This design was run with modified .lib files in place of the original ASAP7 PDK's. Gate delays, capacitances and power were changed (see the excerpt below), so these are not the results of the original ASAP7. The PDK's .lef, .gds and wire RC files are unchanged.

`config.mk`:
```
export PLATFORM = asap7
export DESIGN_NAME = lsu_mem_ctrl_flat
export DESIGN_NICKNAME = d
export VERILOG_FILES = /design/src/rtl/lsu_mem_ctrl_if.sv /design/src/rtl/lsu_mem_ctrl.sv /design/src/flat_wrapper.sv
export SDC_FILE = /design/constraint.sdc
export NUM_CORES = 1
export LEC_CHECK = 0
export BC_NLDM_LIB_FILES = /design/modified/asap7sc7p5t_AO_RVT_FF_nldm_211120.lib /design/modified/asap7sc7p5t_INVBUF_RVT_FF_nldm_220122.lib /design/modified/asap7sc7p5t_OA_RVT_FF_nldm_211120.lib /design/modified/asap7sc7p5t_SIMPLE_RVT_FF_nldm_211120.lib /design/modified/asap7sc7p5t_SEQ_RVT_FF_nldm_220123.lib
export BUFFER_PORTS_ARGS = -buffer_cell BUFx4_ASAP7_75t_R
export CAP_MARGIN = 20
export CELL_PAD_IN_SITES_DETAIL_PLACEMENT = 1
export CELL_PAD_IN_SITES_GLOBAL_PLACEMENT = 1
export CORE_MARGIN = 2
export CORE_UTILIZATION = 41
export CORNER = BC
export CTS_BUF_LIST = BUFx4_ASAP7_75t_R BUFx8_ASAP7_75t_R
export CTS_CLUSTER_SIZE = 24
export DETAILED_ROUTE_END_ITERATION = 12
export PLACE_DENSITY = 0.77
export SLEW_MARGIN = 10
export SYNTH_ARGS = -nofsm -noshare
export SYNTH_HDL_FRONTEND = slang
export SYNTH_SLANG_ARGS = --single-unit
```
`constraint.sdc`:
```
# times in ps, capacitances in fF
create_clock -name clk -period 410 [get_ports clk]
set_input_delay 41 -clock clk [delete_from_list [all_inputs] [get_ports clk]]
set_output_delay 41 -clock clk [all_outputs]
set_load 0.5 [all_outputs]
```
`src/rtl/lsu_mem_ctrl_if.sv`:
```
// Load/store stage bus bundle: execute request, data-memory bus and response to the extractor.
interface lsu_mem_ctrl_if;
  localparam int unsigned XLEN = 32;
  localparam int unsigned BE_W = XLEN / 8;

  logic            req_valid;
  logic            req_ready;
  logic [XLEN-1:0] inst;
  logic [XLEN-1:0] addr;
  logic [XLEN-1:0] wdata;

  logic            mem_req;
  logic            mem_we;
  logic [XLEN-1:0] mem_addr;
  logic [BE_W-1:0] mem_be;
  logic [XLEN-1:0] mem_wdata;
  logic [XLEN-1:0] mem_rdata;
  logic            mem_ack;

  logic            rsp_valid;
  logic [XLEN-1:0] rsp_inst;
  logic [XLEN-1:0] rsp_data;
  logic            misalign_err;
  logic            timeout_err;

  // LSU side
  modport slave (
    input  req_valid, inst, addr, wdata, mem_rdata, mem_ack,
    output req_ready, mem_req, mem_we, mem_addr, mem_be, mem_wdata,
           rsp_valid, rsp_inst, rsp_data, misalign_err, timeout_err
  );

  // Execute / memory / extractor side
  modport master (
    output req_valid, inst, addr, wdata, mem_rdata, mem_ack,
    input  req_ready, mem_req, mem_we, mem_addr, mem_be, mem_wdata,
           rsp_valid, rsp_inst, rsp_data, misalign_err, timeout_err
  );
endinterface

```
`src/rtl/lsu_mem_ctrl.sv`:
```
// Load/store memory-access stage: issues one aligned data-memory access per instruction
// and returns the addressed bytes right-justified, with misalign and ack-timeout errors.
module lsu_mem_ctrl #(
  parameter int unsigned TIMEOUT = 255,
  parameter int unsigned CNT_W   = 8
) (
  input logic          clk,
  input logic          rst,
  lsu_mem_ctrl_if.slave bus
);
  localparam int unsigned XLEN = 32;
  localparam int unsigned BE_W = 4;
  localparam logic [6:0]  OPC_LOAD  = 7'b0000011;
  localparam logic [6:0]  OPC_STORE = 7'b0100011;
  localparam logic [CNT_W-1:0] TO_LAST = CNT_W'(TIMEOUT - 1);

  typedef enum logic [1:0] {IDLE, REQ, RESP, ERR} state_e;

  state_e            state_q, state_d;
  logic [CNT_W-1:0]  cnt_q, cnt_d;
  logic [XLEN-1:0]   inst_q, inst_d;
  logic [XLEN-1:0]   wdata_q, wdata_d;
  logic [1:0]        off_q, off_d;
  logic              is_load_q, is_load_d;
  logic              mem_req_q, mem_req_d;
  logic              mem_we_q, mem_we_d;
  logic [XLEN-1:0]   mem_addr_q, mem_addr_d;
  logic [BE_W-1:0]   mem_be_q, mem_be_d;
  logic [XLEN-1:0]   mem_wdata_q, mem_wdata_d;
  logic              rsp_valid_q, rsp_valid_d;
  logic [XLEN-1:0]   rsp_inst_q, rsp_inst_d;
  logic [XLEN-1:0]   rsp_data_q, rsp_data_d;
  logic              misalign_q, misalign_d;
  logic              timeout_q, timeout_d;

  // Decode of the instruction currently offered by execute
  logic [6:0]      opc_c;
  logic [1:0]      size_c;
  logic [1:0]      off_c;
  logic            is_load_c, is_store_c, misalign_c;
  logic [BE_W-1:0] be_c;
  logic [XLEN-1:0] wd_c;

  always_comb begin
    opc_c      = bus.inst[6:0];
    size_c     = bus.inst[13:12];
    off_c      = bus.addr[1:0];
    is_load_c  = (opc_c == OPC_LOAD);
    is_store_c = (opc_c == OPC_STORE);
    misalign_c = 1'b0;
    be_c       = 4'b1111;
    wd_c       = bus.wdata;
    case (size_c)
      2'b00: begin
        be_c = 4'b0001 << off_c;
        wd_c = {4{bus.wdata[7:0]}};
      end
      2'b01: begin
        be_c       = 4'b0011 << off_c;
        wd_c       = {2{bus.wdata[15:0]}};
        misalign_c = off_c[0];
      end
      2'b10: misalign_c = (off_c != 2'b00);
      default: misalign_c = 1'b1;
    endcase
    if (!is_store_c) wd_c = '0;
  end

  always_comb begin
    state_d     = state_q;
    cnt_d       = cnt_q;
    inst_d      = inst_q;
    wdata_d     = wdata_q;
    off_d       = off_q;
    is_load_d   = is_load_q;
    mem_req_d   = mem_req_q;
    mem_we_d    = mem_we_q;
    mem_addr_d  = mem_addr_q;
    mem_be_d    = mem_be_q;
    mem_wdata_d = mem_wdata_q;
    rsp_valid_d = 1'b0;
    rsp_inst_d  = rsp_inst_q;
    rsp_data_d  = rsp_data_q;
    misalign_d  = 1'b0;
    timeout_d   = 1'b0;

    case (state_q)
      IDLE: begin
        if (bus.req_valid) begin
          inst_d    = bus.inst;
          wdata_d   = bus.wdata;
          off_d     = off_c;
          is_load_d = is_load_c;
          if (!(is_load_c || is_store_c)) begin
            state_d     = RESP;
            rsp_valid_d = 1'b1;
            rsp_inst_d  = bus.inst;
            rsp_data_d  = bus.wdata;
          end else if (misalign_c) begin
            state_d     = ERR;
            rsp_valid_d = 1'b1;
            misalign_d  = 1'b1;
            rsp_inst_d  = bus.inst;
            rsp_data_d  = '0;
          end else begin
            state_d     = REQ;
            cnt_d       = '0;
            mem_req_d   = 1'b1;
            mem_we_d    = is_store_c;
            mem_addr_d  = {bus.addr[XLEN-1:2], 2'b00};
            mem_be_d    = be_c;
            mem_wdata_d = wd_c;
          end
        end
      end
      REQ: begin
        // An ack on the final timeout cycle still completes normally
        if (bus.mem_ack) begin
          state_d     = RESP;
          cnt_d       = '0;
          mem_req_d   = 1'b0;
          rsp_valid_d = 1'b1;
          rsp_inst_d  = inst_q;
          rsp_data_d  = is_load_q ? (bus.mem_rdata >> {off_q, 3'b000}) : wdata_q;
        end else if ((TIMEOUT != 0) && (cnt_q == TO_LAST)) begin
          state_d     = ERR;
          cnt_d       = '0;
          mem_req_d   = 1'b0;
          rsp_valid_d = 1'b1;
          timeout_d   = 1'b1;
          rsp_inst_d  = inst_q;
          rsp_data_d  = '0;
        end else begin
          cnt_d = cnt_q + CNT_W'(1);
        end
      end
      RESP:    state_d = IDLE;
      ERR:     state_d = IDLE;
      default: state_d = IDLE;
    endcase
  end

  always_ff @(posedge clk or posedge rst) begin
    if (rst) begin
      state_q     <= IDLE;
      cnt_q       <= '0;
      inst_q      <= '0;
      wdata_q     <= '0;
      off_q       <= '0;
      is_load_q   <= 1'b0;
      mem_req_q   <= 1'b0;
      mem_we_q    <= 1'b0;
      mem_addr_q  <= '0;
      mem_be_q    <= '0;
      mem_wdata_q <= '0;
      rsp_valid_q <= 1'b0;
      rsp_inst_q  <= '0;
      rsp_data_q  <= '0;
      misalign_q  <= 1'b0;
      timeout_q   <= 1'b0;
    end else begin
      state_q     <= state_d;
      cnt_q       <= cnt_d;
      inst_q      <= inst_d;
      wdata_q     <= wdata_d;
      off_q       <= off_d;
      is_load_q   <= is_load_d;
      mem_req_q   <= mem_req_d;
      mem_we_q    <= mem_we_d;
      mem_addr_q  <= mem_addr_d;
      mem_be_q    <= mem_be_d;
      mem_wdata_q <= mem_wdata_d;
      rsp_valid_q <= rsp_valid_d;
      rsp_inst_q  <= rsp_inst_d;
      rsp_data_q  <= rsp_data_d;
      misalign_q  <= misalign_d;
      timeout_q   <= timeout_d;
    end
  end

  // req_ready is gated by rst so execute sees it drop the moment reset asserts
  assign bus.req_ready    = (state_q == IDLE) && !rst;
  assign bus.mem_req      = mem_req_q;
  assign bus.mem_we       = mem_we_q;
  assign bus.mem_addr     = mem_addr_q;
  assign bus.mem_be       = mem_be_q;
  assign bus.mem_wdata    = mem_wdata_q;
  assign bus.rsp_valid    = rsp_valid_q;
  assign bus.rsp_inst     = rsp_inst_q;
  assign bus.rsp_data     = rsp_data_q;
  assign bus.misalign_err = misalign_q;
  assign bus.timeout_err  = timeout_q;
endmodule

```
`src/flat_wrapper.sv`:
```
// flat-port wrapper written by rule: the top's interface ports become plain ports
module lsu_mem_ctrl_flat 
#(
  parameter int unsigned TIMEOUT = 255,
  parameter int unsigned CNT_W   = 8
)
  (clk, rst, bus_req_valid, bus_inst, bus_addr, bus_wdata, bus_mem_rdata, bus_mem_ack, bus_req_ready, bus_mem_req, bus_mem_we, bus_mem_addr, bus_mem_be, bus_mem_wdata, bus_rsp_valid, bus_rsp_inst, bus_rsp_data, bus_misalign_err, bus_timeout_err);
  lsu_mem_ctrl_if bus_i ();
  input logic clk;
  input logic rst;
  input wire logic [$bits(bus_i.req_valid)-1:0] bus_req_valid;
  input wire logic [$bits(bus_i.inst)-1:0] bus_inst;
  input wire logic [$bits(bus_i.addr)-1:0] bus_addr;
  input wire logic [$bits(bus_i.wdata)-1:0] bus_wdata;
  input wire logic [$bits(bus_i.mem_rdata)-1:0] bus_mem_rdata;
  input wire logic [$bits(bus_i.mem_ack)-1:0] bus_mem_ack;
  output wire logic [$bits(bus_i.req_ready)-1:0] bus_req_ready;
  output wire logic [$bits(bus_i.mem_req)-1:0] bus_mem_req;
  output wire logic [$bits(bus_i.mem_we)-1:0] bus_mem_we;
  output wire logic [$bits(bus_i.mem_addr)-1:0] bus_mem_addr;
  output wire logic [$bits(bus_i.mem_be)-1:0] bus_mem_be;
  output wire logic [$bits(bus_i.mem_wdata)-1:0] bus_mem_wdata;
  output wire logic [$bits(bus_i.rsp_valid)-1:0] bus_rsp_valid;
  output wire logic [$bits(bus_i.rsp_inst)-1:0] bus_rsp_inst;
  output wire logic [$bits(bus_i.rsp_data)-1:0] bus_rsp_data;
  output wire logic [$bits(bus_i.misalign_err)-1:0] bus_misalign_err;
  output wire logic [$bits(bus_i.timeout_err)-1:0] bus_timeout_err;
  assign bus_i.req_valid = bus_req_valid;
  assign bus_i.inst = bus_inst;
  assign bus_i.addr = bus_addr;
  assign bus_i.wdata = bus_wdata;
  assign bus_i.mem_rdata = bus_mem_rdata;
  assign bus_i.mem_ack = bus_mem_ack;
  assign bus_req_ready = bus_i.req_ready;
  assign bus_mem_req = bus_i.mem_req;
  assign bus_mem_we = bus_i.mem_we;
  assign bus_mem_addr = bus_i.mem_addr;
  assign bus_mem_be = bus_i.mem_be;
  assign bus_mem_wdata = bus_i.mem_wdata;
  assign bus_rsp_valid = bus_i.rsp_valid;
  assign bus_rsp_inst = bus_i.rsp_inst;
  assign bus_rsp_data = bus_i.rsp_data;
  assign bus_misalign_err = bus_i.misalign_err;
  assign bus_timeout_err = bus_i.timeout_err;
  lsu_mem_ctrl #(.TIMEOUT(TIMEOUT), .CNT_W(CNT_W)) u_core (.clk(clk), .rst(rst), .bus(bus_i));
endmodule
```
`asap7_excerpts/config.mk`:
```
# Excerpt of asap7/config.mk
# A value set with ?= is a default, which the design's own settings replace.
export DONT_USE_CELLS          = *x1p*_ASAP7* *xp*_ASAP7*
export DONT_USE_CELLS          += SDF* ICG*
export IO_PLACER_H             ?= M4
export IO_PLACER_V             ?= M5
export MIN_ROUTING_LAYER       ?= M2
export MIN_CLK_ROUTING_LAYER   ?= M4
export MAX_ROUTING_LAYER       ?= M7
```
`asap7_excerpts/tech.lef`:
```
# Excerpt of asap7/lef/asap7_tech_1x_201209.lef
LAYER M2
  TYPE ROUTING ;
  DIRECTION HORIZONTAL ;
  WIDTH 0.018 ;
  PITCH 0.045 0.036 ;
END M2
LAYER M3
  TYPE ROUTING ;
  DIRECTION VERTICAL ;
  PITCH 0.036 ;
  WIDTH 0.018 ;
END M3
LAYER M4
  TYPE ROUTING ;
  DIRECTION HORIZONTAL ;
  PITCH 0.048 ;
  WIDTH 0.024 ;
END M4
LAYER M5
  TYPE ROUTING ;
  DIRECTION VERTICAL ;
  PITCH 0.048 ;
  WIDTH 0.024 ;
END M5
LAYER M6
  TYPE ROUTING ;
  DIRECTION HORIZONTAL ;
  PITCH 0.064 ;
  WIDTH 0.032 ;
END M6
LAYER M7
  TYPE ROUTING ;
  DIRECTION VERTICAL ;
  PITCH 0.064 ;
  WIDTH 0.032 ;
  TYPE ROUTING ;
  DIRECTION VERTICAL ;
END M7
# Excerpt of asap7/lef/asap7sc7p5t_28_R_1x_220121a.lef
SITE asap7sc7p5t
  CLASS CORE ;
  SIZE 0.054 BY 0.270 ;
END asap7sc7p5t
```
`asap7_excerpts/setRC.tcl`:
```
# Excerpt of asap7/setRC.tcl
# kohm/um and fF/um, for estimates until the routed wires are extracted.
set_layer_rc -layer M2 -resistance 4.62311E-02 -capacitance 1.84542E-01
set_layer_rc -layer M3 -resistance 3.63251E-02 -capacitance 1.53955E-01
set_layer_rc -layer M4 -resistance 2.03083E-02 -capacitance 1.89434E-01
set_layer_rc -layer M5 -resistance 1.93005E-02 -capacitance 1.71593E-01
set_layer_rc -layer M6 -resistance 1.18619E-02 -capacitance 1.76146E-01
set_layer_rc -layer M7 -resistance 1.25311E-02 -capacitance 1.47030E-01
set_wire_rc -signal -resistance 3.23151E-02 -capacitance 1.73323E-01
set_wire_rc -clock -resistance 5.13971E-02 -capacitance 1.44549E-01
```
`asap7_excerpts/modified/cells.lib`:
```
/* Modified .lib (not the original ASAP7 values) */
/* An excerpt, not the whole library; the values are the modified ones that the flow read. Cells:
   for some kinds of gate, the type with the most total area after synthesis of the first run. Some
   cells of the worst setup path after synthesis of the first run are included. Some of that path's
   arcs have their delay table, with only the index points near the path's slews and loads. Of an
   arc's conditions, only those that set its delay on the path are kept. The other tables are
   samples, cut to their first index points. All files have the units and conditions of the first.
   Everything else is left out. */
/* /design/modified/asap7sc7p5t_AO_RVT_FF_nldm_211120.lib (modified) */
library (asap7sc7p5t_AO_RVT_FF_nldm_211120) {
  delay_model : table_lookup;
  capacitive_load_unit (1,ff);
  leakage_power_unit : "1pW";
  time_unit : "1ps";
  voltage_unit : "1V";
  nom_voltage : 0.77;
  lu_table_template (delay_template_7x7_x1) {
    variable_1 : input_net_transition;
    variable_2 : total_output_net_capacitance;
  }
  power_lut_template (power_template_7x7_x1) {
    variable_1 : input_transition_time;
    variable_2 : total_output_net_capacitance;
  }
  cell (AO21x1_ASAP7_75t_R) {
    area : 0.08748;
    leakage_power () {
      value : 111.541;
    }
    pin (Y) {
      direction : output;
      function : "(A1 * A2) + (B)";
      internal_power () {
        related_pin : "B";
        when : "(!A1 * !A2)";
        rise_power (power_template_7x7_x1) {
          index_1 ("5, 10, 20");
          index_2 ("0.72, 1.44");
          values ( \
            "0.0896854, 0.0939046", \
            "0.085379, 0.0888509", \
            "0.0828576, 0.0860047" \
          );
        }
      }
    }
    pin (A1) {
      direction : input;
      capacitance : 0.508407;
      rise_capacitance : 0.508407;
      fall_capacitance : 0.50151;
    }
    pin (A2) {
      direction : input;
      capacitance : 0.520022;
      rise_capacitance : 0.520022;
      fall_capacitance : 0.519881;
    }
    pin (B) {
      direction : input;
      capacitance : 0.52026;
      rise_capacitance : 0.513991;
      fall_capacitance : 0.52026;
    }
  }
  cell (AOI221x1_ASAP7_75t_R) {
    area : 0.20412;
    pin (Y) {
      direction : output;
      function : "(!A1 * !B1 * !C) + (!A1 * !B2 * !C) + (!A2 * !B1 * !C) + (!A2 * !B2 * !C)";
      timing () {
        related_pin : "B1";
        timing_sense : negative_unate;
        timing_type : combinational;
        when : "(A1 * !A2 * B2 * !C)";
        cell_fall (delay_template_7x7_x1) {
          index_1 ("5, 10");
          index_2 ("1.44, 2.88, 5.76");
          values ( \
            "13.8113, 19.9018, 31.9091", \
            "15.3088, 21.4818, 33.5364" \
          );
        }
      }
    }
    pin (A1) {
      direction : input;
      capacitance : 0.800044;
      rise_capacitance : 0.786054;
      fall_capacitance : 0.800044;
    }
    pin (A2) {
      direction : input;
      capacitance : 0.762361;
      rise_capacitance : 0.754178;
      fall_capacitance : 0.762361;
    }
    pin (B1) {
      direction : input;
      capacitance : 0.802008;
      rise_capacitance : 0.789225;
      fall_capacitance : 0.802008;
    }
    pin (B2) {
      direction : input;
      capacitance : 0.768502;
      rise_capacitance : 0.760917;
      fall_capacitance : 0.768502;
    }
    pin (C) {
      direction : input;
      capacitance : 0.78174;
      rise_capacitance : 0.78174;
      fall_capacitance : 0.780776;
    }
  }
}
/* /design/modified/asap7sc7p5t_INVBUF_RVT_FF_nldm_220122.lib (modified) */
library (asap7sc7p5t_INVBUF_RVT_FF_nldm_211120) {
  lu_table_template (delay_template_7x7_x1) {
    variable_1 : input_net_transition;
    variable_2 : total_output_net_capacitance;
  }
  cell (BUFx2_ASAP7_75t_R) {
    area : 0.0729;
    leakage_power () {
      value : 92.1973;
    }
    pin (Y) {
      direction : output;
      function : "A";
    }
    pin (A) {
      direction : input;
      capacitance : 0.623205;
      rise_capacitance : 0.623205;
      fall_capacitance : 0.622842;
    }
  }
  cell (BUFx6f_ASAP7_75t_R) {
    area : 0.1458;
    pin (Y) {
      direction : output;
      function : "A";
      timing () {
        related_pin : "A";
        timing_sense : positive_unate;
        timing_type : combinational;
        cell_rise (delay_template_7x7_x1) {
          index_1 ("10, 20");
          index_2 ("2.88, 5.76, 11.52");
          values ( \
            "13.5205, 15.312, 18.3987", \
            "16.2078, 18.0201, 21.1202" \
          );
        }
      }
    }
    pin (A) {
      direction : input;
      capacitance : 1.43981;
      rise_capacitance : 1.43981;
      fall_capacitance : 1.43599;
    }
  }
  cell (INVx1_ASAP7_75t_R) {
    area : 0.04374;
    leakage_power () {
      value : 24.7883;
    }
    pin (Y) {
      direction : output;
      function : "!A";
    }
    pin (A) {
      direction : input;
      capacitance : 0.690553;
      rise_capacitance : 0.690515;
      fall_capacitance : 0.690553;
    }
  }
  cell (INVx2_ASAP7_75t_R) {
    area : 0.05832;
    pin (Y) {
      direction : output;
      function : "!A";
      timing () {
        related_pin : "A";
        timing_sense : negative_unate;
        timing_type : combinational;
        cell_rise (delay_template_7x7_x1) {
          index_1 ("20, 40, 80");
          index_2 ("1.44, 2.88, 5.76");
          values ( \
            "8.09377, 11.0376, 15.5221", \
            "10.7584, 14.6521, 20.7369", \
            "14.4476, 19.7609, 27.8644" \
          );
        }
      }
    }
    pin (A) {
      direction : input;
      capacitance : 1.33365;
      rise_capacitance : 1.33268;
      fall_capacitance : 1.33365;
    }
  }
}
/* /design/modified/asap7sc7p5t_OA_RVT_FF_nldm_211120.lib (modified) */
library (asap7sc7p5t_OA_RVT_FF_nldm_211120) {
  lu_table_template (delay_template_7x7_x1) {
    variable_1 : input_net_transition;
    variable_2 : total_output_net_capacitance;
  }
  power_lut_template (power_template_7x7_x1) {
    variable_1 : input_transition_time;
    variable_2 : total_output_net_capacitance;
  }
  cell (OA21x2_ASAP7_75t_R) {
    area : 0.10206;
    leakage_power () {
      value : 103.002;
    }
    pin (Y) {
      direction : output;
      function : "(A1 * B) + (A2 * B)";
      timing () {
        related_pin : "A1";
        timing_sense : positive_unate;
        timing_type : combinational;
        cell_rise (delay_template_7x7_x1) {
          index_1 ("10, 20");
          index_2 ("1.44, 2.88");
          values ( \
            "12.5959, 14.4601", \
            "14.6596, 16.5046" \
          );
        }
      }
      internal_power () {
        related_pin : "B";
        when : "(!A1 * A2)";
        rise_power (power_template_7x7_x1) {
          index_1 ("5, 10, 20");
          index_2 ("1.44, 2.88, 5.76");
          values ( \
            "0.139293, 0.145739, 0.152922", \
            "0.135508, 0.141526, 0.149091", \
            "0.132457, 0.136764, 0.139416" \
          );
        }
      }
    }
    pin (A1) {
      direction : input;
      capacitance : 0.785313;
      rise_capacitance : 0.774852;
      fall_capacitance : 0.785313;
    }
    pin (A2) {
      direction : input;
      capacitance : 0.823582;
      rise_capacitance : 0.823582;
      fall_capacitance : 0.823495;
    }
    pin (B) {
      direction : input;
      capacitance : 0.808128;
      rise_capacitance : 0.808128;
      fall_capacitance : 0.79915;
    }
  }
}
/* /design/modified/asap7sc7p5t_SIMPLE_RVT_FF_nldm_211120.lib (modified) */
library (asap7sc7p5t_SIMPLE_RVT_FF_nldm_250407) {
  lu_table_template (delay_template_7x7) {
    variable_1 : input_net_transition;
    variable_2 : total_output_net_capacitance;
  }
  cell (AND2x2_ASAP7_75t_R) {
    area : 0.08748;
    cell_leakage_power : 72.1977;
    leakage_power () {
      value : 72.1977;
    }
    pin (Y) {
      direction : output;
      function : "(A * B)";
    }
    pin (A) {
      direction : input;
      capacitance : 0.475043;
      rise_capacitance : 0.475043;
      fall_capacitance : 0.465558;
    }
    pin (B) {
      direction : input;
      capacitance : 0.484689;
      rise_capacitance : 0.483957;
      fall_capacitance : 0.484689;
    }
  }
  cell (AND3x4_ASAP7_75t_R) {
    area : 0.20412;
    pin (Y) {
      direction : output;
      function : "(A * B * C)";
      timing () {
        related_pin : "B";
        timing_sense : positive_unate;
        timing_type : combinational;
        cell_rise (delay_template_7x7) {
          index_1 ("10, 20, 40, 80");
          index_2 ("2.88, 5.76, 11.52");
          values ( \
            "19.9118, 22.6557, 27.2098", \
            "21.8623, 24.5982, 29.154", \
            "24.8856, 27.677, 32.3153", \
            "29.0045, 31.8787, 36.5626" \
          );
        }
      }
    }
    pin (A) {
      direction : input;
      capacitance : 0.911618;
      rise_capacitance : 0.909913;
      fall_capacitance : 0.911618;
    }
    pin (B) {
      direction : input;
      capacitance : 0.874196;
      rise_capacitance : 0.874196;
      fall_capacitance : 0.847081;
    }
    pin (C) {
      direction : input;
      capacitance : 0.904;
      rise_capacitance : 0.904;
      fall_capacitance : 0.875952;
    }
  }
  cell (NAND2x1_ASAP7_75t_R) {
    area : 0.08748;
    cell_leakage_power : 91.2785;
    leakage_power () {
      value : 91.2785;
    }
    pin (Y) {
      direction : output;
      function : "(!A) + (!B)";
      timing () {
        related_pin : "A";
        timing_sense : negative_unate;
        timing_type : combinational;
        cell_rise (delay_template_7x7) {
          index_1 ("20, 40, 80, 160");
          index_2 ("0.72, 1.44, 2.88");
          values ( \
            "8.48307, 10.1367, 12.9472", \
            "11.3798, 13.5051, 17.167", \
            "15.6127, 18.4004, 23.2234", \
            "22.0285, 25.7282, 32.0779" \
          );
        }
      }
    }
    pin (A) {
      direction : input;
      capacitance : 1.33794;
      rise_capacitance : 1.33794;
      fall_capacitance : 1.29618;
    }
    pin (B) {
      direction : input;
      capacitance : 1.33988;
      rise_capacitance : 1.33789;
      fall_capacitance : 1.33988;
    }
  }
  cell (NOR2x1_ASAP7_75t_R) {
    area : 0.08748;
    cell_leakage_power : 61.4697;
    leakage_power () {
      value : 61.4697;
    }
    pin (Y) {
      direction : output;
      function : "(!A * !B)";
      timing () {
        related_pin : "A";
        timing_sense : negative_unate;
        timing_type : combinational;
        cell_rise (delay_template_7x7) {
          index_1 ("5, 10, 20");
          index_2 ("0.72, 1.44");
          values ( \
            "5.21697, 6.66946", \
            "6.15405, 7.6529", \
            "7.36131, 9.14835" \
          );
        }
      }
    }
    pin (A) {
      direction : input;
      capacitance : 1.14391;
      rise_capacitance : 1.10539;
      fall_capacitance : 1.14391;
    }
    pin (B) {
      direction : input;
      capacitance : 1.1594;
      rise_capacitance : 1.1594;
      fall_capacitance : 1.15734;
    }
  }
  cell (OR2x2_ASAP7_75t_R) {
    area : 0.08748;
    cell_leakage_power : 100.391;
    leakage_power () {
      value : 100.391;
    }
    pin (Y) {
      direction : output;
      function : "(A) + (B)";
      timing () {
        related_pin : "A";
        timing_sense : positive_unate;
        timing_type : combinational;
        cell_rise (delay_template_7x7) {
          index_1 ("5, 10");
          index_2 ("1.44, 2.88, 5.76");
          values ( \
            "7.99887, 9.31784, 11.643", \
            "8.87286, 10.1884, 12.5179" \
          );
        }
      }
    }
    pin (A) {
      direction : input;
      capacitance : 0.568378;
      rise_capacitance : 0.555896;
      fall_capacitance : 0.568378;
    }
    pin (B) {
      direction : input;
      capacitance : 0.566322;
      rise_capacitance : 0.566322;
      fall_capacitance : 0.565756;
    }
  }
  cell (TIEHIx1_ASAP7_75t_R) {
    area : 0.04374;
    cell_leakage_power : 0.942682;
    leakage_power () {
      value : 0.942682;
    }
    pin (H) {
      direction : output;
      function : "1";
    }
  }
}
/* /design/modified/asap7sc7p5t_SEQ_RVT_FF_nldm_220123.lib (modified) */
library (asap7sc7p5t_SEQ_RVT_FF_nldm_220123) {
  lu_table_template (delay_template_7x7) {
    variable_1 : input_net_transition;
    variable_2 : total_output_net_capacitance;
  }
  power_lut_template (passive_power_template_7x1) {
    variable_1 : input_transition_time;
  }
  cell (DFFASRHQNx1_ASAP7_75t_R) {
    area : 0.37908;
    leakage_power () {
      value : 167.79;
    }
    pin (QN) {
      direction : output;
      function : "IQN";
      timing () {
        related_pin : "CLK";
        timing_sense : non_unate;
        timing_type : rising_edge;
        cell_fall (delay_template_7x7) {
          index_1 ("5, 10");
          index_2 ("2.88, 5.76");
          values ( \
            "43.0161, 51.8787", \
            "44.4309, 53.2909" \
          );
        }
      }
    }
    pin (CLK) {
      direction : input;
      capacitance : 0.4629;
      rise_capacitance : 0.4629;
      fall_capacitance : 0.462721;
      internal_power () {
        when : "(!D * !RESETN * !SETN * !QN)";
        rise_power (passive_power_template_7x1) {
          index_1 ("5, 10");
          values ( \
            "0.257565, 0.253838" \
          );
        }
      }
    }
    pin (D) {
      direction : input;
      capacitance : 0.573555;
      rise_capacitance : 0.573555;
      fall_capacitance : 0.57087;
    }
    pin (RESETN) {
      direction : input;
      capacitance : 0.738676;
      rise_capacitance : 0.738676;
      fall_capacitance : 0.736279;
    }
    pin (SETN) {
      direction : input;
      capacitance : 1.0713;
      rise_capacitance : 1.06914;
      fall_capacitance : 1.0713;
    }
    ff (IQN,IQNN) {
      clear : "!SETN";
      clocked_on : "CLK";
      next_state : "!D";
      preset : "!RESETN";
    }
  }
}
```
(results with the modified .lib)
* Word-level counts from Yosys, hierarchy flattened
Index checks and enable logic that the tools add are counted.
** Word-level totals
- Register bits :: 212
- Input port bits :: 132
** Cells by class
- Add/sub/neg operators :: 1
- Equal/unequal tests :: 13
- Shift-type cells :: 3
- Muxes and demuxes :: 46
- Bitwise gates (word level) :: 1
- Reduce and logical (&&, ||, !) cells :: 14
** Operators with widths (count)
- 2-to-1 mux 32 bit :: 12
- case mux 32 bit (2 select lines) :: 3
- 2-to-1 mux 8 bit :: 5
- >> shifter 32 x 5 -> 32 bit :: 1
- case mux 8 bit (2 select lines) :: 1
- 2-to-1 mux 1 bit :: 15
- AND reduction 4 bit :: 3
- 2-to-1 mux 2 bit :: 5
- adder 8 x 1 -> 8 bit (second input constant) :: 1
- equality test 8 bit (second input constant) :: 1
- case mux 4 bit (2 select lines) :: 1
- equality test 7 x 2 -> 1 bit (second input constant) :: 1
- equality test 7 x 6 -> 1 bit (second input constant) :: 1
- equality test 2 bit (second input constant) :: 3
- != test 3 x 2 -> 1 bit (second input constant) :: 2
- case mux 2 bit (3 select lines) :: 1
- AND reduction 5 bit :: 1
- equality test 2 x 1 -> 1 bit (second input constant) :: 2
- zero test 2 bit :: 2
- != test 2 bit (second input constant) :: 2
- case mux 1 bit (2 select lines) :: 2
- AND reduction 2 bit :: 2
- nonzero test 2 bit :: 2
- left shift 1 x 2 -> 4 bit (first input constant) :: 1
- 8 further kinds :: 8

* Logic depth before layout (Yosys ltp)
Gate-level depths: netlist of the first run.
- Depth in word-level cells :: 6
- Gate-level depth with buffers :: 8
- Depth with buffers taken out :: 5

* Worst setup path before layout of the first run
Ideal clock, no wire load.
- Path kind :: reg-to-reg
- Start point :: register u_core.state_q[0]
- End point :: register u_core.rsp_data_q[0], in the netlist u_core.bus.rsp_data[0]
- Setup time :: 13.3 ps
- Arrival :: 176.2 ps
- Data required time :: 396.7 ps
- Path slack :: 220.4 ps
- Cell stages (with the launch flop) :: 8
- Path buffers :: 2
- Clock period less this slack :: 189.6 ps
- Path through :: DFFASRHQNx1 > INVx2 > AND3x4 > AOI221x1 > NAND2x1 > BUFx6f > BUFx6f > OA21x2
** Between the ends
- Longest elaborated chain between the ends :: 3
- Elaborated cells between the ends (all ways) :: 8
- Those cells by class :: 4 x eq/ne; 1 x mux; 3 x reduce/logical
** RTL lines
- start, declared :: RTL line lsu_mem_ctrl.sv:19 : state_e state_q, state_d;
- start signal, assigned :: RTL line lsu_mem_ctrl.sv:162 : state_q <= state_d;
- equality test 2 x 1 -> 1 bit or zero test 2 bit (tied branches) :: RTL line lsu_mem_ctrl.sv:87 : case (state_q)
- != test 3 x 2 -> 1 bit (no source line), or another cell as far along
- AND reduction 4 bit (no source line)
- end signal, assigned :: RTL line lsu_mem_ctrl.sv:175 : rsp_data_q <= rsp_data_d;
- end, declared :: RTL line lsu_mem_ctrl.sv:32 : logic [XLEN-1:0] rsp_data_q, rsp_data_d;
Several ways; a longest one is shown, not always the timed one.
A chain may end at the register's enable or synchronous reset.

* Final worst setup path of the first run
- Start point :: register u_core.state_q[0]
- End point :: register u_core.rsp_data_q[21], in the netlist u_core.bus.rsp_data[21]
The elaborated chain is that of the path after synthesis.

* The excerpt's cells in the synthesized netlist of the first run
** Instances and area
- DFFASRHQNx1 :: count 212, total area 80.365 um2
- OA21x2 :: count 158, total area 16.125 um2
- AO21x1 :: count 156, total area 13.647 um2
- INVx1 :: count 190, total area 8.311 um2
- NAND2x1 :: count 84, total area 7.348 um2
- BUFx2 :: count 65, total area 4.738 um2
- OR2x2 :: count 41, total area 3.587 um2
- NOR2x1 :: count 39, total area 3.412 um2
- AND2x2 :: count 37, total area 3.237 um2
- BUFx6f :: count 13, total area 1.895 um2
- AND3x4 :: count 1, total area 0.204 um2
- AOI221x1 :: count 1, total area 0.204 um2
- INVx2 :: count 2, total area 0.117 um2
- TIEHIx1 :: count 1, total area 0.044 um2
- types not in the excerpt (20) :: count 183, total area 22.774 um2
- all cells :: count 1183, total area 166.008 um2

* Worst setup path after synthesis of the first run, arc by arc
Ideal clock, no wire load.
** Start of the path
- Path kind :: reg-to-reg
- Clock arrival at the launching flip-flop :: 0.0 ps
** Arc by arc
- DFFASRHQNx1 :: pins CLK to QN, transitions rise to fall, slew at the input 0.0 ps, load 5.41 fF, cell delay 49.4 ps, arrival at the output 49.4 ps
- INVx2 :: pins A to Y, transitions fall to rise, slew at the input 35.7 ps, load 4.15 fF, cell delay 16.4 ps, arrival at the output 65.8 ps
- AND3x4 :: pins B to Y, transitions rise to rise, slew at the input 20.2 ps, load 2.64 fF, cell delay 21.7 ps, arrival at the output 87.5 ps
- AOI221x1 :: pins B1 to Y, transitions rise to fall, slew at the input 9.4 ps, load 2.73 fF, cell delay 20.7 ps, arrival at the output 108.1 ps
- NAND2x1 :: pins A to Y, transitions fall to rise, slew at the input 42.3 ps, load 2.69 fF, cell delay 17.0 ps, arrival at the output 125.1 ps
- BUFx6f :: pins A to Y, transitions rise to rise, slew at the input 19.7 ps, load 10.41 fF, cell delay 20.4 ps, arrival at the output 145.6 ps
- BUFx6f :: pins A to Y, transitions rise to rise, slew at the input 14.9 ps, load 9.18 fF, cell delay 18.5 ps, arrival at the output 164.0 ps
- OA21x2 :: pins A1 to Y, transitions rise to rise, slew at the input 13.5 ps, load 0.57 fF, cell delay 12.2 ps, arrival at the output 176.2 ps
** At the end point
- Arrival :: 176.2 ps
- Data required time :: 396.7 ps
- Path slack :: 220.4 ps

(results with the modified .lib)
==> run summary, run 1 <==
RSZ-0062 raised after global routing = false
area delta synth->final = 33.9%
final WL = 5260 um
clock network fraction of total power = 0.357
H-tree levels = 1
Arr. time, crit path = 347 ps
clk root buf = BUFx4
Final TNS setup = 0 ps
IO Count = 270
critical path's largest stage delay = 55 ps
Internal = 1.27 mW
CTS tree = built
crit path cell chain = INVx2 > AND3x4 > AOI221x1 > BUFx3 > AO21x1 > OA21x2
worst rel slew slack = 0.297
synth top area cells = DFFASRHQNx1, OA21x2, AO21x1
WL/cell = 2.66 um
Slowest-stage cell, CP = DFFASRHQNx1
final hold viol count = 0
most frequent cells in the layout = BUFx4, DFFASRHQNx1, TIEHIx1
sw power = 619 uW
core area = 395 um2
Final Max Tran Viols = 0
post-route ant nets = 0
Worst EP required = 481 ps
die width = 24.1 um
Final Non-Filler Cells = 1979
cell area after synthesis = 166 um2
share of cells above drive strength 1 = 0.440
clock sinks = 212
top cell type's share of synthesized area = 0.484
Global Route Usage Sum = 0.104
combinational share of power = 0.303
Lkg Pwr = 116 nW
critical path peak fanout = 64
Via-to-Cell Ratio = 7.04
pwr dens = 8520 nW/um2
setup ws final = 135 ps
worst skew pair latency = 79 ps
Vias = 13900
outcome = complete, no violations
initial core utilization = 0.420
M4 WL = 532 um
Overflow after GRT = 0
Gate Count Post-Synth = 1183
Layout Nets = 1947
crit end category = flop
Tmin final = 275 ps
Peak Freq = 3640 MHz
First-pass DRT Iterations = 5
DRT M2 WL = 1780 um
Die Y-Extent = 24.1 um
ANT cells = 0
First DRT Iteration DRCs = 263
DRC viols = 0
Die ar. = 582 um2
Reg clk slew, reported paths = 13 ps
Synth cell types = 34
sequential-to-total area share from yosys stat = 0.484
Final Skew = 6.61 ps
dpl hpwl = 3500 um
Setup CP Type = flop to flop
Rows = 73
post-synth top area cell = DFFASRHQNx1
pre-CTS WS = 150 ps
Hold WC Path Type = input port to flop
largest net degree at the start of global routing = 90
Worst setup SP type = flop
commonest non-fill, non-tap cell in the layout = BUFx4
Worst Tran Pin Value = 225 ps
post_cts resized = 0
Sw Ratio = 0.327
synth warn = 1
first-pass GRT wire length = 7800 um
M3 WL = 2660 um
Placed Cells = 1734
VDD IR max = 3.04 mV
Final Cycle Share = 0.671
TritonCTS Buffers = 24
vias in the first global route = 13200
global placement routability congestion = 0.575
# setup viols final = 0
FF+latch count, synth = 212
max_cap viols = 0
Tot Pwr = 1.89 mW
Flop pwr share = 0.339
CTS Buffer Depth = 3
Synth Area per Inst = 0.140 um2
IO buf count = 267
hold_ws = 4.42 ps
==> stage by stage <==
| step | utilization | cell area [um2] |
|---|---|---|
| global placement | 0.508 | 201 |
| floorplan | - | 175 |
| finish | 0.563 | 222 |
| detailed placement | 0.509 | 201 |
| CTS | 0.559 | 221 |
| global route | 0.563 | 222 |
==> cell type report <==
type | instances | area, um2
Clock buffer | 38 | 5.99
Tie cell | 214 | 9.36
Inverter | 192 | 8.46
Tap cell | 146 | 4.26
Fill cell | 2904 | 173
Multi-Input combinational cell | 690 | 69.7
Timing Repair Buffer | 481 | 43.7
Clock inverter | 6 | 0.379
Sequential cell | 212 | 80.4
==> power by group through the flow <==
| stage | clock network (mW) | registers (mW) | logic (mW) |
|---|---|---|---|
| floorplan | 0 | 0.649 | 0.329 |
| global placement | 0 | 0.651 | 0.519 |
| detailed placement | 0 | 0.653 | 0.524 |
| CTS | 0.680 | 0.643 | 0.568 |
| global route | 0.706 | 0.648 | 0.603 |
| finish | 0.677 | 0.642 | 0.574 |
==> cells by family after synthesis <==
logic type / count (synthesis) / synth area share
buffers and inverters: 279 / 0.0956
AND/OR/NAND/NOR: 232 / 0.124
other: 2 / 0.000527
flip-flops: 212 / 0.484
AO/OA/AOI/OAI: 458 / 0.295
==> critical path: cells and delay by family (launching register included) <==
| family | cells | cell delay (ps) |
|---|---|---|
| flops | 1 | 55 |
| buf+inv | 2 | 62 |
| compound gates | 3 | 75 |
| simple gates | 1 | 23 |
==> worst paths after layout <==
kind	cells past startpoint	slack, ps	startpoint	to
min reg2reg	1	35	u_core.bus.mem_wdata[29]	u_core.bus.mem_wdata[29]
max reg2reg	6	135	u_core.state_q[0]	u_core.bus.rsp_data[21]
min	5	4	bus_inst[2]	u_core.bus.rsp_inst[2]
max in group asynchronous	6	265	rst	u_core.bus.mem_wdata[6]
min in group asynchronous	4	11	rst	u_core.bus.rsp_inst[8]
max	6	135	u_core.state_q[0]	u_core.bus.rsp_data[21]
==> repair_timing <==
item | in CTS | in global routing
setup buffers | 0 | 0
endpoints found under the hold margin | 188 | 40
hold buffers | 186 | 14
==> cell usage after synthesis <==
library cell and instances:
OR2x2 41, AO211x2 8, INVx1 190, OR5x1 1
INVx2 2, OR3x1 10, OA31x2 1, AND3x4 1
AOI221x1 1, BUFx2 65, AO221x1 8, NOR2x1 39
OR4x1 3, DFFASRHQNx1 212, AO22x2 19, AO22x1 13
TIEHIx1 1, BUFx4f 1, OA21x2 158, OAI21x1 37
TIELOx1 1, NAND2x1 84, AND4x1 8, BUFx6f 13
OAI22x1 10, AND2x2 37, AND2x4 1, AO32x1 33
OA22x2 2, AOI21x1 3, AO21x1 156, OA211x2 9
BUFx3 8, AND3x1 7
==> registers in the layout, summed over array words and instances, names as in the netlist <==
signal,count
u_core.bus.rsp_valid,1
u_core.inst_q,32
u_core.off_q,2
u_core.bus.misalign_err,1
u_core.bus.timeout_err,1
u_core.bus.mem_req,1
u_core.wdata_q,32
u_core.bus.mem_be,4
u_core.bus.mem_addr,30
u_core.bus.rsp_inst,32
u_core.bus.rsp_data,32
u_core.bus.mem_wdata,32
u_core.is_load_q,1
u_core.bus.mem_we,1
u_core.cnt_q,8
u_core.state_q,2
==> metal layers <==
layer  GRT usage  vias to the layer above  share of wire
M3         0.223                      933           0.51
M1             -                     4981              -
M7             0                        -              0
M4        0.0345                      228           0.10
M6             0                        0              0
M2         0.217                     7794           0.34
M5        0.0336                        6          0.053
Note: power is estimated with default switching activity, not from simulation.
==> run 2: changes to the inputs <==
ABC_AREA = 1   (was default)
CORE_UTILIZATION = 46   (was 41)
PLACE_DENSITY = 0.82   (was 0.77)
clock period = 270 ps   (was 410 ps; I/O delays follow)
(results with the modified .lib)
==> run 2 against run 1 <==
Against the previous run: clock power rose by 54%; non-clock buffer count rose by 172; worst setup slack got worse by 130 ps; worst hold slack got worse by 2.2 ps; critical path depth rose by 3; sequential share of layout area fell by 4.5 points; global-route usage rose by 1.9 points; cell area rose by 14%; register-to-register slack got worse by 130 ps; via count rose by 15%; fmax rose by 5.1%; power rose by 69%; critical path type unchanged; critical endpoint is now u_core.bus.rsp_data[19].
==> run summary, run 2 <==
First-pass DRT Iterations = 4
First DRT Iteration DRCs = 265
Max Used Layer = M5
M3 WL = 3380 um
Synth cell types = 27
initial core utilization = 0.470
Die ar. = 577 um2
Worst EP required = 334 ps
hold_ws = 2.22 ps
sequential-to-total area share from yosys stat = 0.435
Worst setup SP type = flop
top cell type's share of synthesized area = 0.435
outcome = complete, no violations
H-tree levels = 1
first-pass GRT wire length = 9030 um
clock sinks = 212
Die Y-Extent = 24.0 um
Final Cycle Share = 0.969
share of cells above drive strength 1 = 0.352
Hold WC Path Type = input port to flop
final hold viol count = 0
Setup CP Type = flop to flop
Overflow after GRT = 0
Global Route Usage Sum = 0.123
Peak Freq = 3820 MHz
ANT cells = 0
area delta synth->final = 37.4%
vias in the first global route = 15200
Placed Area = 221 um2
Layout Nets = 2366
Post-synth top cells = NAND2x1, INVx1, DFFASRHQNx1
Fillers = 3201
commonest non-fill, non-tap cell in the layout = BUFx2
clk root buf = BUFx4
Bufs and invs on worst path = 3
final WL = 6460 um
VDD IR max = 4.57 mV
dpl hpwl = 3930 um
Final Max Tran Viols = 0
synth top area cells = DFFASRHQNx1, NAND2x1, OAI21x1
post-synth top area cell = DFFASRHQNx1
Final Skew = 7.07 ps
Crit path max-delay family = buffers and inverters
Arr. time, crit path = 325 ps
DRC viols = 0
FFs w/ async S/R, synth = 1.00
cell area after synthesis = 185 um2
M4 WL = 717 um
IO Count = 270
crit path cell chain = INVx2 > NAND2x2 > BUFx3 > INVx3 > NOR2x1 > NAND2x1 > OAI21x1 > NAND2x1 > NAND2x1
FF+latch count, synth = 212
Reg clk slew, reported paths = 14 ps
Vias = 16000
final core utilization = 0.646
IO buf count = 267
WL/cell = 2.70 um
Lkg Pwr = 147 nW
critical path's largest stage delay = 52 ps
Via-to-Cell Ratio = 6.70
RSZ-0062 raised after global routing = false
Rows = 73
Synth Area per Inst = 0.130 um2
CTS Buffer Depth = 3
core area = 393 um2
DRT M2 WL = 2020 um
Placed Cells = 1999
Main synth FF type = DFFASRHQNx1
Slowest-stage cell, CP = INVx3
cell area after layout = 254 um2
CTS tree = built
Final TNS setup = 0 ps
synth warn = 1
max_cap viols = 0
top-count cell post-synth = NAND2x1
worst skew pair latency = 80 ps
Gate Count Post-Synth = 1423
largest net degree at the start of global routing = 100
crit end category = flop
pwr dens = 12600 nW/um2
post-route ant nets = 0
TritonCTS Buffers = 24
worst rel slew slack = 0.397
die width = 24.0 um
Final Non-Filler Cells = 2395
# setup viols final = 0
Tmin final = 262 ps
critical path's most frequent cell = NAND2x1
critical path peak fanout = 35
Worst Tran Pin Value = 193 ps
most frequent cells in the layout = BUFx2, NAND2x1, BUFx4
global placement routability congestion = 0.578
-- run 2: area by class of cell --
class	count	area, um2	area share
Tap cell	146	4.26	0.0168
Timing Repair Buffer	653	57.1	0.225
Clock inverter	2	0.146	0.000575
Multi-Input combinational cell	891	85.7	0.338
Clock buffer	39	6.09	0.0240
Sequential cell	212	80.4	0.317
Inverter	238	10.6	0.0418
Tie cell	214	9.36	0.0369
-- run 2: worst paths after layout --
path,start,endpoint,slack [ps],depth (start not counted)
setup / recovery,u_core.state_q[0],u_core.bus.rsp_data[19],8,9
hold / removal,bus_mem_rdata[9],u_core.bus.rsp_data[1],2,7
setup reg to reg,u_core.state_q[0],u_core.bus.rsp_data[19],8,9
hold reg to reg,u_core.bus.mem_addr[13],u_core.bus.mem_addr[13],35,1
max in group asynchronous,rst,u_core.off_q[1],152,6
min in group asynchronous,rst,u_core.bus.mem_wdata[1],12,5
-- run 2: kinds of logic after synthesis --
| group | count (synthesis) | share of synthesized area |
|---|---|---|
| other cells | 2 | 0.000474 |
| simple gates | 537 | 0.259 |
| flops | 212 | 0.435 |
| buf+inv | 318 | 0.0999 |
| xor+xnor | 3 | 0.00261 |
| compound gates | 351 | 0.203 |
-- run 2: through the flow --
stage / total power [mW] / setup slack (ps)
after floorplan: 1.63 / 65.0
after global placement: 1.97 / 24.2
after detailed placement: 1.98 / 18.4
after CTS: 3.15 / 13.3
after global routing: 3.30 / 3.63
final: 3.20 / 8.31
-- run 2: timing repair --
item	CTS	global route
setup endpoints to repair	0	18
setup buffers	0	0
endpoints found under the hold margin	264	13
resized for setup	0	1
hold buffers	346	7
-- run 2: worst register-to-register path, delay by kind of cell (launching register included) --
kind / cells / stage delay, ps
compound gates: 1 / 7
buf+inv: 3 / 135
flops: 1 / 50
simple gates: 5 / 53
-- run 2: per-layer routing --
layer  vias to the layer above  GRT usage
M3                        1144      0.275
M4                         227     0.0420
M2                        8931      0.248
M1                        5742          -
M6                           0          0
M7                           -          0
M5                           0     0.0299
-- run 2: power by group --
| part | internal, mW | switching (mW) | leakage, nW |
|---|---|---|---|
| logic | 0.548 | 0.630 | 120 |
| registers | 0.870 | 0.110 | 21.2 |
| clock network | 0.602 | 0.441 | 5.56 |
